===== src/rtl/vga_timing_pkg.sv =====
// ---------------------------------------------------------------------------
// vga_timing_pkg
// Shared constants for the VGA timing generator: the 640x480@60 Hz line and
// frame geometry, the default picture window, the coordinate width and the
// sync polarity encodings. Also a small range helper used by the decoders.
// No ports (package).
// ---------------------------------------------------------------------------
package vga_timing_pkg;

    localparam int COORD_W = 10;

    localparam int VGA_H_ACTIVE = 640;
    localparam int VGA_H_FP     = 16;
    localparam int VGA_H_SYNC   = 96;
    localparam int VGA_H_BP     = 48;
    localparam int VGA_H_TOTAL  = VGA_H_ACTIVE + VGA_H_FP + VGA_H_SYNC + VGA_H_BP;

    localparam int VGA_V_ACTIVE = 480;
    localparam int VGA_V_FP     = 10;
    localparam int VGA_V_SYNC   = 2;
    localparam int VGA_V_BP     = 33;
    localparam int VGA_V_TOTAL  = VGA_V_ACTIVE + VGA_V_FP + VGA_V_SYNC + VGA_V_BP;

    localparam bit SYNC_ACTIVE_LOW  = 1'b0;
    localparam bit SYNC_ACTIVE_HIGH = 1'b1;

    localparam int VGA_PIC_X = 256;
    localparam int VGA_PIC_Y = 176;
    localparam int VGA_PIC_W = 128;
    localparam int VGA_PIC_H = 128;

    // True when lo <= val < lo+len.
    function automatic logic in_span(input int val, input int lo, input int len);
        return (val >= lo) && (val < lo + len);
    endfunction

endpackage


===== src/rtl/vga_axis_counter.sv =====
// ---------------------------------------------------------------------------
// vga_axis_counter
// Up-counter 0..MODULUS-1 for one raster axis. Advances when en is high and
// wraps to 0 after MODULUS-1. The next-state value is exported so the top
// level can decode one cycle ahead.
// Ports:
//   vga_clk   in   pixel clock
//   rst_n     in   asynchronous active-low reset (count -> 0)
//   en        in   count enable
//   cnt       out  current count
//   cnt_next  out  value cnt takes on the next edge
//   wrap      out  high in the cycle the count goes MODULUS-1 -> 0
// ---------------------------------------------------------------------------
module vga_axis_counter
    import vga_timing_pkg::*;
#(
    parameter int MODULUS = VGA_H_TOTAL
) (
    input  logic               vga_clk,
    input  logic               rst_n,
    input  logic               en,
    output logic [COORD_W-1:0] cnt,
    output logic [COORD_W-1:0] cnt_next,
    output logic               wrap
);

    localparam logic [COORD_W-1:0] LAST = COORD_W'(MODULUS - 1);

    assign wrap = en && (cnt == LAST);

    always_comb begin
        cnt_next = cnt;
        if (wrap) begin
            cnt_next = '0;
        end else if (en) begin
            cnt_next = cnt + 1'b1;
        end
    end

    always_ff @(posedge vga_clk or negedge rst_n) begin
        if (!rst_n) begin
            cnt <= '0;
        end else begin
            cnt <= cnt_next;
        end
    end

endmodule


===== src/rtl/vga_timing_gen.sv =====
// ---------------------------------------------------------------------------
// vga_timing_gen
// 640x480@60 Hz VGA raster timing from the 25 MHz pixel clock. All outputs
// are registered; everything except data_read_active is decoded from the
// current counters (one-cycle lag, mutually aligned). data_read_active is
// decoded from the next-state counters so it leads output_display by one
// cycle, covering one cycle of synchronous sprite-ROM latency.
// Optional feature macro: VGA_FRAME_CNT_EN adds an 8-bit frame counter.
// Ports:
//   vga_clk           in   pixel clock
//   rst_n             in   asynchronous active-low reset
//   hsync, vsync      out  sync outputs, asserted level SYNC_POL
//   output_display    out  pixel is inside the visible area
//   h_addr, v_addr    out  visible coordinates, 0 outside the active area
//   data_read_active  out  one-cycle-early read enable
//   picture_active    out  pixel is inside the (clipped) picture window
//   frame_start       out  pulse on the (0,0) pixel of every frame
//   frame_cnt         out  frame counter (VGA_FRAME_CNT_EN only)
// ---------------------------------------------------------------------------
module vga_timing_gen
    import vga_timing_pkg::*;
#(
    parameter int H_ACTIVE = VGA_H_ACTIVE,
    parameter int H_FP     = VGA_H_FP,
    parameter int H_SYNC   = VGA_H_SYNC,
    parameter int H_BP     = VGA_H_BP,
    parameter int V_ACTIVE = VGA_V_ACTIVE,
    parameter int V_FP     = VGA_V_FP,
    parameter int V_SYNC   = VGA_V_SYNC,
    parameter int V_BP     = VGA_V_BP,
    parameter bit SYNC_POL = SYNC_ACTIVE_LOW,
    parameter int PIC_X    = VGA_PIC_X,
    parameter int PIC_Y    = VGA_PIC_Y,
    parameter int PIC_W    = VGA_PIC_W,
    parameter int PIC_H    = VGA_PIC_H
) (
    input  logic               vga_clk,
    input  logic               rst_n,
    output logic               hsync,
    output logic               vsync,
    output logic               output_display,
    output logic [COORD_W-1:0] h_addr,
    output logic [COORD_W-1:0] v_addr,
    output logic               data_read_active,
    output logic               picture_active,
    output logic               frame_start
`ifdef VGA_FRAME_CNT_EN
   ,output logic [7:0]         frame_cnt
`endif
);

    localparam int H_TOTAL = H_ACTIVE + H_FP + H_SYNC + H_BP;
    localparam int V_TOTAL = V_ACTIVE + V_FP + V_SYNC + V_BP;

    logic [COORD_W-1:0] h_cnt, h_next;
    logic [COORD_W-1:0] v_cnt, v_next;
    logic               h_wrap, v_wrap;

    vga_axis_counter #(.MODULUS(H_TOTAL)) u_h_cnt (
        .vga_clk  (vga_clk),
        .rst_n    (rst_n),
        .en       (1'b1),
        .cnt      (h_cnt),
        .cnt_next (h_next),
        .wrap     (h_wrap)
    );

    vga_axis_counter #(.MODULUS(V_TOTAL)) u_v_cnt (
        .vga_clk  (vga_clk),
        .rst_n    (rst_n),
        .en       (h_wrap),
        .cnt      (v_cnt),
        .cnt_next (v_next),
        .wrap     (v_wrap)
    );

    logic h_act, v_act, act, h_sync_on, v_sync_on, pic_on, act_next;

    always_comb begin
        h_act     = in_span(int'(h_cnt), 0, H_ACTIVE);
        v_act     = in_span(int'(v_cnt), 0, V_ACTIVE);
        act       = h_act && v_act;
        h_sync_on = in_span(int'(h_cnt), H_ACTIVE + H_FP, H_SYNC);
        v_sync_on = in_span(int'(v_cnt), V_ACTIVE + V_FP, V_SYNC);
        // Window is ANDed with the active area so an oversized window clips.
        pic_on    = act && in_span(int'(h_cnt), PIC_X, PIC_W)
                        && in_span(int'(v_cnt), PIC_Y, PIC_H);
        act_next  = in_span(int'(h_next), 0, H_ACTIVE)
                 && in_span(int'(v_next), 0, V_ACTIVE);
    end

    // The counters sit at (0,0) exactly after reset and after a frame wrap,
    // since the horizontal counter never stalls; this flag marks that cycle.
    logic at_origin;

    always_ff @(posedge vga_clk or negedge rst_n) begin
        if (!rst_n) begin
            hsync            <= ~SYNC_POL;
            vsync            <= ~SYNC_POL;
            output_display   <= 1'b0;
            h_addr           <= '0;
            v_addr           <= '0;
            data_read_active <= 1'b0;
            picture_active   <= 1'b0;
            frame_start      <= 1'b0;
            at_origin        <= 1'b1;
        end else begin
            hsync            <= h_sync_on ? SYNC_POL : ~SYNC_POL;
            vsync            <= v_sync_on ? SYNC_POL : ~SYNC_POL;
            output_display   <= act;
            h_addr           <= act ? h_cnt : '0;
            v_addr           <= act ? v_cnt : '0;
            data_read_active <= act_next;
            picture_active   <= pic_on;
            frame_start      <= at_origin;
            at_origin        <= v_wrap;
        end
    end

`ifdef VGA_FRAME_CNT_EN
    // Steps on the same edge that raises frame_start.
    always_ff @(posedge vga_clk or negedge rst_n) begin
        if (!rst_n) begin
            frame_cnt <= '0;
        end else if (at_origin) begin
            frame_cnt <= frame_cnt + 8'd1;
        end
    end
`endif

endmodule


===== config.mk =====
export PLATFORM = ihp-sg13g2
export DESIGN_NAME = vga_timing_gen
export DESIGN_NICKNAME = d
export VERILOG_FILES = /design/src/rtl/vga_timing_pkg.sv /design/src/rtl/vga_axis_counter.sv /design/src/rtl/vga_timing_gen.sv
export SDC_FILE = /design/constraint.sdc
export NUM_CORES = 1
export LEC_CHECK = 0
export BUFFER_PORTS_ARGS = -buffer_cell sg13g2_buf_1
export CAP_MARGIN = 40
export CORE_UTILIZATION = 55
export DETAILED_ROUTE_END_ITERATION = 10
export GPL_TIMING_DRIVEN = 0
export PLACE_DENSITY = 0.82
export SYNTH_ARGS = -nofsm -noshare
export SYNTH_HDL_FRONTEND = slang
export SYNTH_HIERARCHICAL = 1
export SYNTH_SLANG_ARGS = --single-unit

===== constraint.sdc =====
create_clock -name vga_clk -period 4.3 [get_ports vga_clk]
set_input_delay 0.645 -clock vga_clk [delete_from_list [all_inputs] [get_ports vga_clk]]
set_output_delay 0.645 -clock vga_clk [all_outputs]
set_load 0.01 [all_outputs]

==> results by stage, run 1 <==
Outcome:
- The flow ran to the end, and the final reports show no timing, DRC or antenna violations.

Clocking:
- The CTS tree is done.
- At the later pin of the worst-skew pair, clock insertion delay measures 0.23 ns.
- The number of instances resized during post-cts repair is 0.
- Clock tree synthesis found a total of 46 sinks.
- Buffers added to address setup during post-CTS repair amount to 0.
- The H-tree was split into 3 levels.
- After clock tree synthesis, the flow added hold-fix buffers numbering 0.
- The clock tree root driver cell is buf_4.
- After clock tree synthesis, the clock-pin slew on the worst setup and hold paths is ~0.04 ns.
- The longest clock path from root to sink contains 2 buffers.
- In this run, CTS created clock tree buffers numbering 9.

Die:
- The total number of placement rows is 20.
- The floorplan die area is between 10000 and 15000 sq um.
- The die is 115.5 um wide.
- During I/O placement, the number of pins put on the boundary was 28.
- For this floorplan the total number of well-tap instances is 0.
- The effective utilization at floorplan is around three fifths.
- The total core area is approximately 6000 sq um.
- The die is around 120 um tall.

Drt:
- The number of remaining DRC errors is 0.
- The average routed wire per standard cell is around 25 um.
- The first detailed-routing pass took 4 iterations.
- The detailed-routing wirelength on Metal2 is roughly 3 mm.
- In the detailed route, the total length drawn on Metal4 is about 160 um.
- The antenna violation net count after detailed routing is 0.
- The Metal3 wire length is roughly 2.3 mm.
- The total number of vias is 1394.
- After detailed routing, the number of vias per cell comes to just over 6.
- The routed design has 5.562 mm of wire.
- The detailed router finished its first iteration with 86 violations.

Worst setup path:
- The arrival time reported for the critical path endpoint is about 2.0 ns.
- At the worst endpoint, the required time is about 4.4 ns.
- On the worst path, the slowest cell contributes a delay of ~0.25 ns.
- The critical path capture point type is a flip-flop.
- The critical-path cell with the highest stage delay is nor2b_1.
- The highest fanout seen on the critical path is 8.
- The critical path goes through nand3_1, buf_2, buf_1, or3_1, nor2b_1, nand3_1, nor3_1, xor2_1, nand4_1, nand2_1, nor2_1.
- The most numerous cell on the critical path is nand3_1.
- The critical path is of the flip-flop to flip-flop type.
- The startpoint type of the worst setup path is a flip-flop.

Yosys:
- During synthesis, Yosys emitted a total of 5 warnings.
- The cell type contributing the most total cell area after synthesis is dfrbpq_1.
- After synthesis, flip-flops and latches occupy a little over three fifths of the total area.
- Counting every instance in the synthesized netlist gives ~170.
- The number of library cell types mapped by synthesis is 28.
- The most instantiated flip-flop cell in the synthesis netlist is dfrbpq_1.
- Yosys attributes the largest share of cell area to dfrbpq_1 63%, and2_1 5.3%, xnor2_1 3.7%.
- A synthesized cell averages ~21 sq um.
- The share of the synthesized area in the top cell type is around 63%.
- The mapped netlist covers between 3000 and 4000 sq um.
- The flip-flop and latch count after synthesis is 46.

Placement:
- OpenSTA, run right after detailed placement, puts the worst setup slack at about 2.5 ns.
- The number of I/O port buffers is 26.
- Summed over all nets, the half-perimeter wirelength after detailed placement is 4.245 mm.
- The routability congestion estimate from global placement is between 0.5 and 0.6.

Power and ir drop:
- The switching component of the power is 231.3 uW.
- The cell area power density is 275.5 nW/um^2.
- The internal power of the cells totals about 900 uW.
- Net switching is a little over a fifth of the power.
- The clock network burns roughly 15% of the power.
- Summed over all cells, the static leakage comes to approximately 0.15 uW.
- Per report_power, the combinational group accounts for about a fifth of the total.
- The worst-case IR drop observed on VDD is around 1700 uV.
- The portion of total power attributed to sequential cells is about two thirds.

STA:
- For this run, the top clock speed supported by timing is around 540 MHz.
- The max-slew headroom at the worst pin is slightly below 90%.
- The number of failing setup endpoints in the final timing report is 0.
- The worst setup skew after layout is approximately 0.0061 ns.
- Once routing completed, OpenROAD measured the worst setup slack at ~2.4 ns.
- At the pin with the least slew margin, the transition time is about 0.3 ns.
- The count of pins over their slew limit was 0.
- The setup total negative slack is 0 ns.
- Subtracting the final worst setup slack from the clock period gives ~1.9 ns.
- The number of failing hold endpoints at the final stage is 0.
- The number of max-fanout violations in the final report is 0.
- The post-route clock period utilization is a little over two fifths.
- Setup repair after global routing left no endpoint under its margin.

Layout:
- The layout has approximately 280 filler cells.
- The fraction of final layout cells sized beyond drive strength 1 is 5.752%.
- Summing all flip-flop and latch instances after layout gives ~2300 sq um.
- In the layout the commonest cells are 46 x dfrbpq_1, 41 x buf_1, 21 x and2_1.
- The count of antenna diodes in the layout is 0.
- The multi-input gate area in the final layout is roughly 1200 sq um.
- Compared with the post-synthesis result, the final layout area differs by 12.74%.
- For this run, the post-layout net count is between 200 and 250.
- The most common cell after layout, fill and taps aside is dfrbpq_1.

Global routing:
- The number of antenna violations at the first check in global routing is 0.
- The pin count of the biggest net entering global routing is 9.
- For this run, the total global-route usage over all layers was measured as 6.147%.
- The first global-routing pass estimated 9.201 mm of wire.
- The residual overflow from global routing is 0.
- The via count of the first global-routing pass is approximately 1400.

Job:
- The number of maximum-capacitance constraint violations is 0.

Hold path:
- The path class of the tightest hold or removal check is flip-flop to flip-flop.
[critical path: cells and delay by family, from the launching register on]
| kind | cells | cell delay (ns) |
|---|---|---|
| XOR/XNOR | 1 | 0.16 |
| buffers and inverters | 2 | 0.25 |
| flip-flops | 1 | 0.23 |
| AND/OR/NAND/NOR | 8 | 1.11 |
[through the flow]
| step | total power, uW | cells | util (%) | cell area (sq um) | hold WS [ns] |
|---|---|---|---|---|---|
| finish | 1106 | 226 | 66.26 | 4015 | 0.2286 |
| global route | 1152 | 226 | 66.26 | 4015 | 0.2411 |
| CTS | 1109 | 226 | 66.26 | 4015 | 0.2306 |
| detailed placement | 947.5 | 215 | 63.92 | 3874 | 0.2187 |
| global placement | 923.0 | 201 | 62.25 | 3772 | 0.2140 |
| floorplan | 871.6 | 175 | - | 3583 | 0.2116 |
[sequential cells by signal, summed over array words and instances (netlist names)]
name / cells
output_display: 1
frame_start: 1
u_h_cnt/cnt: 10
u_v_cnt/cnt: 10
vsync: 1
picture_active: 1
h_addr: 10
at_origin: 1
data_read_active: 1
hsync: 1
v_addr: 9
[Yosys cell counts (all sizes together), types with 3 or more instances]
cell type  instances
a21oi              6
and2              21
and3               3
buf                4
dfrbpq            46
inv               10
nand2              5
nand2b             6
nand3              8
nand4              9
nor2               4
nor2b              6
nor3               4
nor4               4
o21ai              9
or4                3
xnor2              9
xor2               7
[power groups by stage]
| stage | Combinational [uW] | Clock, uW | Sequential (uW) |
|---|---|---|---|
| global placement | 187 | 0 | 736 |
| global route | 237 | 183 | 732 |
| detailed placement | 215 | 0 | 732 |
| finish | 217 | 165 | 724 |
| CTS | 217 | 168 | 725 |
| floorplan | 136 | 0 | 736 |
[layout make-up]
class	instances	area share, %
plain buffers	4	2.124
clock buffers	9	3.254
clock inverters	2	0.2711
inverters	10	1.356
multi-input cells	110	28.74
flip-flops and latches	46	56.12
tie cells	5	0.9037
repair buffers	40	7.230
[final timing paths]
kind / to / depth (start not counted) / slack, ns / start
max: data_read_active / 11 / 2.44 / u_h_cnt/cnt[0]
max reg2reg: data_read_active / 11 / 2.44 / u_h_cnt/cnt[0]
min: frame_start / 1 / 0.23 / at_origin
min in group asynchronous: v_addr[5] / 2 / 0.75 / rst_n
min reg2reg: frame_start / 1 / 0.23 / at_origin
max in group asynchronous: v_addr[1] / 4 / 2.99 / rst_n
[kinds of logic after synthesis]
family / count (synthesis) / synth area share (%)
AND/OR/NAND/NOR: 78 / 21.55
AO/OA/AOI/OAI: 15 / 3.821
XOR/XNOR: 16 / 6.521
multiplexers: 1 / 0.5094
flip-flops: 46 / 63.27
buffers and inverters: 14 / 3.923
other: 2 / 0.4075
[metal layers]
layer	GRT usage, %	part of all wire, %	up-vias
Metal5	0	0	-
Metal4	0	2.8	0
Metal3	8.646	42	36
Metal2	17.05	55	637
Metal1	-	-	721
Note: power is estimated with default switching activity, not from simulation.
==> run 2, diff against run 1 <==
Settings changed: ABC_AREA from default to 1.
Clock period 4.3 ns to 1.75 ns, I/O delays scaled along.
==> results by stage, run 2 <==
Yosys:
- Sorting the synthesized cells by how often they occur yields 46 x dfrbpq_1, 32 x inv_1, 20 x nor2_1.
- In this run, distinct cell masters in the synthesized netlist total 25.
- The total of warnings raised by yosys is 5.
- By area the synthesized netlist is led by dfrbpq_1 63%, inv_1 4.9%, nor2b_2 4.3%.
- The cell type contributing the most total cell area after synthesis is dfrbpq_1.
- The mux cell area share after synthesis is 0%.
- The post-synthesis simple-gate area fraction is between 20% and 30%.
- The mean instance size in the synthesized netlist is roughly 19 sq um.
- In the synthesized netlist the dominant register cell turns out to be dfrbpq_1.
- Sequential elements use between 60% and 70% of the synthesized area.
- In this run the cell area of the synthesized design comes to 3573 sq um.
- In this run, synthesis produced a sequential element count of 46.
- The share of the synthesized area in the top cell type is roughly 63%.
- After synthesis, the largest family of logic cells by area is simple AND/OR/NAND/NOR gates.
- Synthesis produced 190 cells.
- The compound-cell area share of the yosys netlist is under 10%.
- The most numerous cell in the Yosys netlist is dfrbpq_1.
- The xor-xnor portion of the synthesized cell area is ~3.7%.

Drt:
- For this block, the routed nets add up to about 5.4 mm of wire.
- The number of remaining DRC errors is 0.
- Dividing the detail-routed wire length by the instance count gives 21.88 um.
- The ratio of routed vias to standard cells is between 5 and 6.
- The first routing iteration left 80 violations.
- The routed layout has ~1400 vias.
- The first detailed-routing pass took 4 iterations.
- The count of nets left with antenna violations once routing finished came out at 0.

Layout:
- The largest registers in the layout are h_addr (10), u_h_cnt/cnt (10), u_v_cnt/cnt (10).
- The post-synthesis to final-layout area growth is 13.46%.
- The count of cells in the finished layout, fillers not included, comes to 245.
- The count of antenna diodes in the layout is 0.
- The top cell types in the final layout, fill and taps aside, are 44 x buf_1, 44 x dfrbpq_1, 33 x inv_1.
- The fraction of final layout cells sized beyond drive strength 1 is around 18%.
- The final-stage net count is ~250.
- Once layout is complete, the utilization of the core stands at between 60% and 70%.

STA:
- In this run the tightest slew margin relative to its limit is slightly below 90%.
- After routing, the total negative slack on setup checks comes to 0 ns.
- The number of failing setup endpoints in the final timing report is 0.
- The worst path uses between 90% and 100% of the clock period.
- The number of max-fanout violations in the final report was 0.
- The count of pins over their slew limit is 0.
- The number of failing hold endpoints at the final stage was 0.
- At the pin with the least slew margin, the transition time is ~0.28 ns.
- The final critical path time including I/O delays and setup is 1.654 ns.
- Based on the critical path, the design can be clocked at up to 604.4 MHz.
- Between clock sinks in the finished design, the worst skew comes to about 0.0046 ns.

Global routing:
- The first global-routing pass estimated 8.532 mm of wire.
- The residual overflow from global routing is 0.
- The number of antenna violations at the first check in global routing is 0.
- Global routing used between 5 and 6% of the available tracks across all layers.
- The via count of the first global-routing pass was approximately 1400.
- The pin count of the biggest net entering global routing is 9.

Hold path:
- The sink of the worst hold path is frame_start.
- The startpoint identified for the worst hold timing path is at_origin.
- The worst hold path class is flip-flop to flip-flop.
- The count of cells along the worst hold path is 1.

Clocking:
- After clock tree synthesis, the flow added hold-fix buffers numbering 0.
- In this run the number of H-tree levels came out at 3.
- No sink is reached through more buffers than the 2 on the longest clock path.
- Clock-pin slew was measured on the worst setup and hold paths at about 0.040 ns.
- CTS saw 46 sinks.
- The number of CTS-inserted buffers is 9.
- The clock latency on the worst-skew pair is between 0.2 and 0.25 ns.
- TritonCTS built the clock tree.
- The clock tree root driver cell is buf_4.

Power and ir drop:
- The portion of total power attributed to sequential cells is between 70 and 80%.
- VDD sags by at most just over 3000 uV.
- Net switching is between 10% and 20% of the power.
- The cell area power density is between 500 and 600 nW/um^2.
- The internal power of the cells totals ~1800 uW.
- Per report_power, the clock group accounts for a little under a fifth of the total.
- In this run, the combinational gates consume under 10% of the power.
- In this run the power spent charging and discharging nets is 347.5 uW.
- The leakage power is 0.1460 uW.

Die:
- The floorplan step defined a core boundary enclosing roughly 6100 sq um.
- The vertical die dimension is about 120 um.
- For this design the top-level I/O count stands at 28.
- The total number of placement rows is 20.
- During tapcell insertion the tool placed 0 well taps.
- The horizontal extent of the die is between 100 and 150 um.
- The effective utilization at floorplan is between 50% and 60%.
- The floorplan die area is between 10000 and 15000 sq um.

Placement:
- The post-placement cell count is roughly 230.
- The total half-perimeter wirelength after legalization and detailed placement is 3.967 mm.
- The routability congestion estimate from global placement is ~0.51.
- The number of I/O port buffers is 26.

Worst setup path:
- The endpoint required time on the critical path is approximately 1.9 ns.
- The worst-case register-to-register setup slack is around 0.096 ns.
- The critical path capture point type is a flip-flop.
- The startpoint type of the worst setup path is a flip-flop.
- The worst setup path category is flip-flop to flip-flop.
- For this design, the slowest cell found on the critical path is dfrbpq_2.
- In this run the critical register-to-register path is captured at data_read_active.
- STA puts the critical path data arrival time at between 1.5 and 2 ns.
- The highest fanout seen on the critical path is 4.
- The most numerous cell on the critical path is nor3_2.
- In this design, the stage delay of the slowest critical-path cell is around 0.2 ns.
- The startpoint identified for the worst register-to-register timing path is u_h_cnt/cnt[0].
- Traced cell by cell, the critical path runs through nand2_2, nor3_2, nand2_2, nor2b_2, inv_2, nor2_2, inv_2, nor3_2, nand4_1, nor3_2, xor2_1, nand4_1, and3_1.
- The worst register-to-register path has a depth of 13.

Job:
- Max-cap violations in this run came to 0.

Outcome:
- The run finished with clean final reports.
## run 2: cell types whose count changed in the layout (fill, tap and decap cells not counted), moves of 6 or more
cell,change
nand4_1,-6
nand2_2,+7
nor2_1,+14
inv_1,+21
and2_1,-20
nand2_1,+7
nor2b_2,+13
## run 2: worst max path at each step
stage	from	end	depth (start not counted)
after floorplan	u_h_cnt/cnt[0]	data_read_active	13
after global placement	u_h_cnt/cnt[0]	data_read_active	13
after detailed placement	u_h_cnt/cnt[0]	data_read_active	13
after CTS	u_h_cnt/cnt[0]	data_read_active	15
after global routing	u_h_cnt/cnt[0]	data_read_active	13
final	u_h_cnt/cnt[0]	data_read_active	13
## run 2: cells by family after synthesis
group / Yosys count
other cells: 2
buf+inv: 38
xor+xnor: 9
flops: 46
compound gates: 9
simple gates: 86
## run 2: area by class of cell
class                           count  area (sq um)
Fill cell                         283          2007
Inverter                           35         197.8
Timing Repair Buffer               43         312.1
Buffer                              3         76.20
Sequential cell                    46          2257
Clock inverter                      2         10.89
Tie cell                            3         21.77
Multi-Input combinational cell    104          1047
Clock buffer                        9         130.6
## run 2: metrics by stage
stage | power (uW) | hold slack [ns] | instance area (sq um) | worst slack, ns
after CTS | 2138 | 0.2389 | 4008 | 0.04192
after global routing | 2218 | 0.2498 | 4053 | -0.03651
after detailed placement | 1738 | 0.2262 | 3834 | -0.2633
after floorplan | 1689 | 0.2116 | 3580 | 0.04727
final | 2153 | 0.2347 | 4053 | 0.09558
after global placement | 1722 | 0.2121 | 3769 | -0.2353
## run 2: timing repair
item,CTS,global route
endpoints found under the hold margin,0,0
setup endpoints to repair,5,1
gates resized for setup,1,6
setup buffers,4,4
pin swaps,2,7
## run 2: power by group through the flow
stage          combinational (uW)  clock, uW  sequential (uW)
5_1_grt                       188        453             1580
6_report                      176        405             1570
2_1_floorplan                 119          0             1570
4_1_cts                       155        415             1570
3_5_place_dp                  151          0             1590
3_3_place_gp                  139          0             1580
## run 2: critical path: cells and delay by family, from the launching register on
kind,cells,cell delay (ns)
flops,1,0.20
simple gates,10,1.08
xor+xnor,1,0.17
buf+inv,2,0.10
## run 2: per-layer routing
layer / track usage [%] / up-vias / routed length [um]
Metal1: - / 729 / -
Metal2: 15.23 / 603 / 2984
Metal3: 8.619 / 29 / 2248
Metal4: 0 / 2 / 115
Metal5: 0 / - / 12
==> run 3, diff against run 2 <==
Settings changed: GPL_TIMING_DRIVEN 0 to default.
==> results by stage, run 3 (synthesized netlist as in run 2, its figures left out) <==
Global routing:
- The via count of the first global-routing pass is 1397.
- The global-route wire length before repair is ~8 mm.
- After global routing, the most crowded layer is Metal2.
- In the global route stage, Metal2 resource usage came out at between 10% and 20%.
- The Metal4 track demand over resource in global routing is 0%.
- The residual overflow from global routing is 0.
- Across every metal layer, demand over resource in global routing totals 5.282%.
- The number of antenna violations at the first check in global routing is 0.
- Global routing used 9.353% of the available Metal3 tracks.
- The pin count of the biggest net entering global routing is 9.

Worst setup path:
- Following the worst setup path forward leads to its endpoint at u_h_cnt/cnt[2].
- STA classifies the critical path endpoint as a flip-flop.
- The critical-path cell with the highest stage delay is dfrbpq_2.
- In this run the worst setup path begins at u_h_cnt/cnt[0].
- The endpoint required time on the critical path is approximately 1.9 ns.
- The number of cells on the critical path is 20.
- Along the worst path, the maximum fanout reaches 3.
- The endpoint identified for the worst register-to-register timing path is u_h_cnt/cnt[2].
- Broken down by cell family, the worst path's largest delay share belongs to buffers and inverters.
- The largest stage delay on the critical path is roughly 0.21 ns.
- The worst setup path category is flip-flop to flip-flop.
- The startpoint type of the worst setup path is a flip-flop.
- Data arrives at the worst endpoint at ~1.8 ns.
- Among the stages of the critical path, the cell type that occurs most often is buf_1.
- Traced cell by cell, the critical path runs through nand2_2, buf_1, buf_1, buf_1, buf_1, buf_1, buf_1, buf_1, buf_1, buf_1, buf_1, buf_1, buf_1, buf_1, buf_1, buf_1, buf_1, buf_1, o21ai_1, nor2b_1.
- The startpoint of the worst-slack reg-to-reg timing path is u_h_cnt/cnt[0].
- The critical path contains buffers and inverters numbering 17 combined.
- For the worst flop-to-flop path, the logic depth is 20.
- The worst-case register-to-register setup slack is 0.03 ns.

Clocking:
- The number of CTS-inserted buffers is 9.
- The clock reaches the later pin of the worst-skew pair after around 0.22 ns.
- The clock-pin transition on the worst setup and hold timing paths is about 0.05 ns.
- The CTS tree is done.
- The deepest level of the CTS H-tree is 3.
- The clock tree root driver cell is buf_4.
- For this design, the CTS-stage hold fixing added 0 buffers.
- For this design, the sink count on the clock tree is 46.
- The clock tree buffer depth is 2.

Layout:
- The library cell used most frequently in the layout, excluding fill and tap cells, is buf_1.
- The count of antenna diodes in the layout is 0.
- The final instance area is between 4000 and 5000 sq um.
- In the final layout, the share of cells above drive strength 1 is between 10% and 20%.
- The number of inserted filler cells in the final layout is 280.
- For this run, the post-layout net count is ~270.
- In the layout the commonest cells are 66 x buf_1, 44 x dfrbpq_1, 34 x inv_1.
- The post-synthesis to final-layout area growth is 16.00%.
- The largest registers in the layout are h_addr (10), u_h_cnt/cnt (10), u_v_cnt/cnt (10).

Drt:
- The detailed-routing wirelength on Metal2 is roughly 2.6 mm.
- The aggregate routed wire length is between 5 and 6 mm.
- The number of remaining DRC errors is 0.
- After detailed routing, the number of vias per cell comes to approximately 5.6.
- The first-iteration detailed-routing DRC count is 93.
- The routed wire length on Metal4 is between 100 and 150 um.
- The Metal3 wire length is 2.588 mm.
- The number of detailed-route iterations in the first pass is 4.
- The detailed router placed 1479 vias in this run.
- The count of nets left with antenna violations once routing finished came out at 0.
- After detailed routing, the average wire length per cell comes to about 20 um.

STA:
- For the pin with the worst max-slew slack, the measured transition is about 0.24 ns.
- On the final layout, the worst hold slack is roughly 0.23 ns.
- The worst setup skew after layout is 0.006072 ns.
- The max-slew headroom at the worst pin is between 90 and 100%.
- The maximum frequency from static timing analysis is between 500 and 600 MHz.
- The number of failing setup endpoints in the final timing report is 0.
- The post-route clock period utilization is a little over nine tenths.
- Setup repair after global routing could not meet its margin everywhere.
- The final critical path time including I/O delays and setup is around 1.7 ns.
- The number of max-fanout violations in the final report came to 0.
- The worst-case setup margin in the final layout is around 0.028 ns.
- The number of failing hold endpoints at the final stage was 0.
- The count of pins over their slew limit is 0.

Placement:
- At the end of routability-driven placement, the weighted congestion stood at 0.4992.
- In this run the cell area measured after placement is roughly 3800 sq um.
- At the placement stage, the worst setup path has a slack of ~0.015 ns.
- In this run the tool buffered the top-level ports with 26 buffer cells.
- Once detailed placement completed, the half-perimeter wirelength came to around 3.5 mm.

Die:
- The core region is 6060 sq um.
- Tap insertion was completed with 0 tapcells.
- In this run the vertical extent of the chip is between 100 and 150 um.
- The horizontal extent of the die is 115.6 um.
- Pin placement for this block handled 28 I/O pins.
- The floorplan step defined a die boundary enclosing around 13000 sq um.
- Once the floorplan was initialized, standard cells occupied 58.95% of the core.
- The total number of placement rows is 20.

Job:
- Across the run, the number of max-cap violations was 0.

Hold path:
- The worst hold path class is flip-flop to flip-flop.

Power and ir drop:
- The post-layout total power is 2202 uW.
- For this design the static power due to leakage is about 0.14 uW.
- The cell area power density is 531.4 nW/um^2.
- The worst voltage drop across the vdd grid is about 2700 uV.

Outcome:
- The run finished with clean final reports.
==> run 3: changes by cell type in the layout (fill, tap and decap cells not counted), sizes merged <==
cell and change:
buf +21
==> run 3: worst min path at each step <==
stage / from / end / slack (ns) / cells after the start
6_report: at_origin / frame_start / 0.23 / 1
5_1_grt: at_origin / frame_start / 0.24 / 1
4_1_cts: at_origin / frame_start / 0.23 / 1
3_5_place_dp: at_origin / frame_start / 0.22 / 1
3_3_place_gp: at_origin / frame_start / 0.22 / 1
2_1_floorplan: at_origin / frame_start / 0.21 / 1
==> run 3: repair_timing <==
| action | 4_1_cts | 5_1_grt |
|---|---|---|
| setup buffers | 0 | 28 |
| resized for setup | 0 | 4 |
| endpoints found under the setup margin | 0 | 3 |
==> run 3: routing by layer <==
layer | up-vias | share of wire [%]
Metal1 | 773 | -
Metal3 | 43 | 49
Metal5 | - | 0
Metal2 | 663 | 48
Metal4 | 0 | 2.8
==> run 3: through the flow <==
step / utilization, % / std cells / TNS [ns]
2_1_floorplan: - / 191 / 0
3_3_place_gp: 62.52 / 227 / 0
3_5_place_dp: 62.52 / 227 / 0
4_1_cts: 64.85 / 238 / 0
5_1_grt: 68.38 / 266 / -0.1394
6_report: 68.38 / 266 / 0
==> run 3: area by class of cell <==
class | instances | area, sq um | share of cell area (%)
Sequential cell | 46 | 2257 | 54.47
Multi-Input combinational cell | 104 | 1040 | 25.09
Timing Repair Buffer | 67 | 488.1 | 11.78
Inverter | 35 | 196.0 | 4.729
Clock buffer | 9 | 130.6 | 3.152
Tie cell | 3 | 21.77 | 0.5254
Clock inverter | 2 | 10.89 | 0.2627
==> run 3: power by group <==
group	internal, uW	switching (uW)
clock	192	216
sequential	1520	56.3
combinational	123	97.7
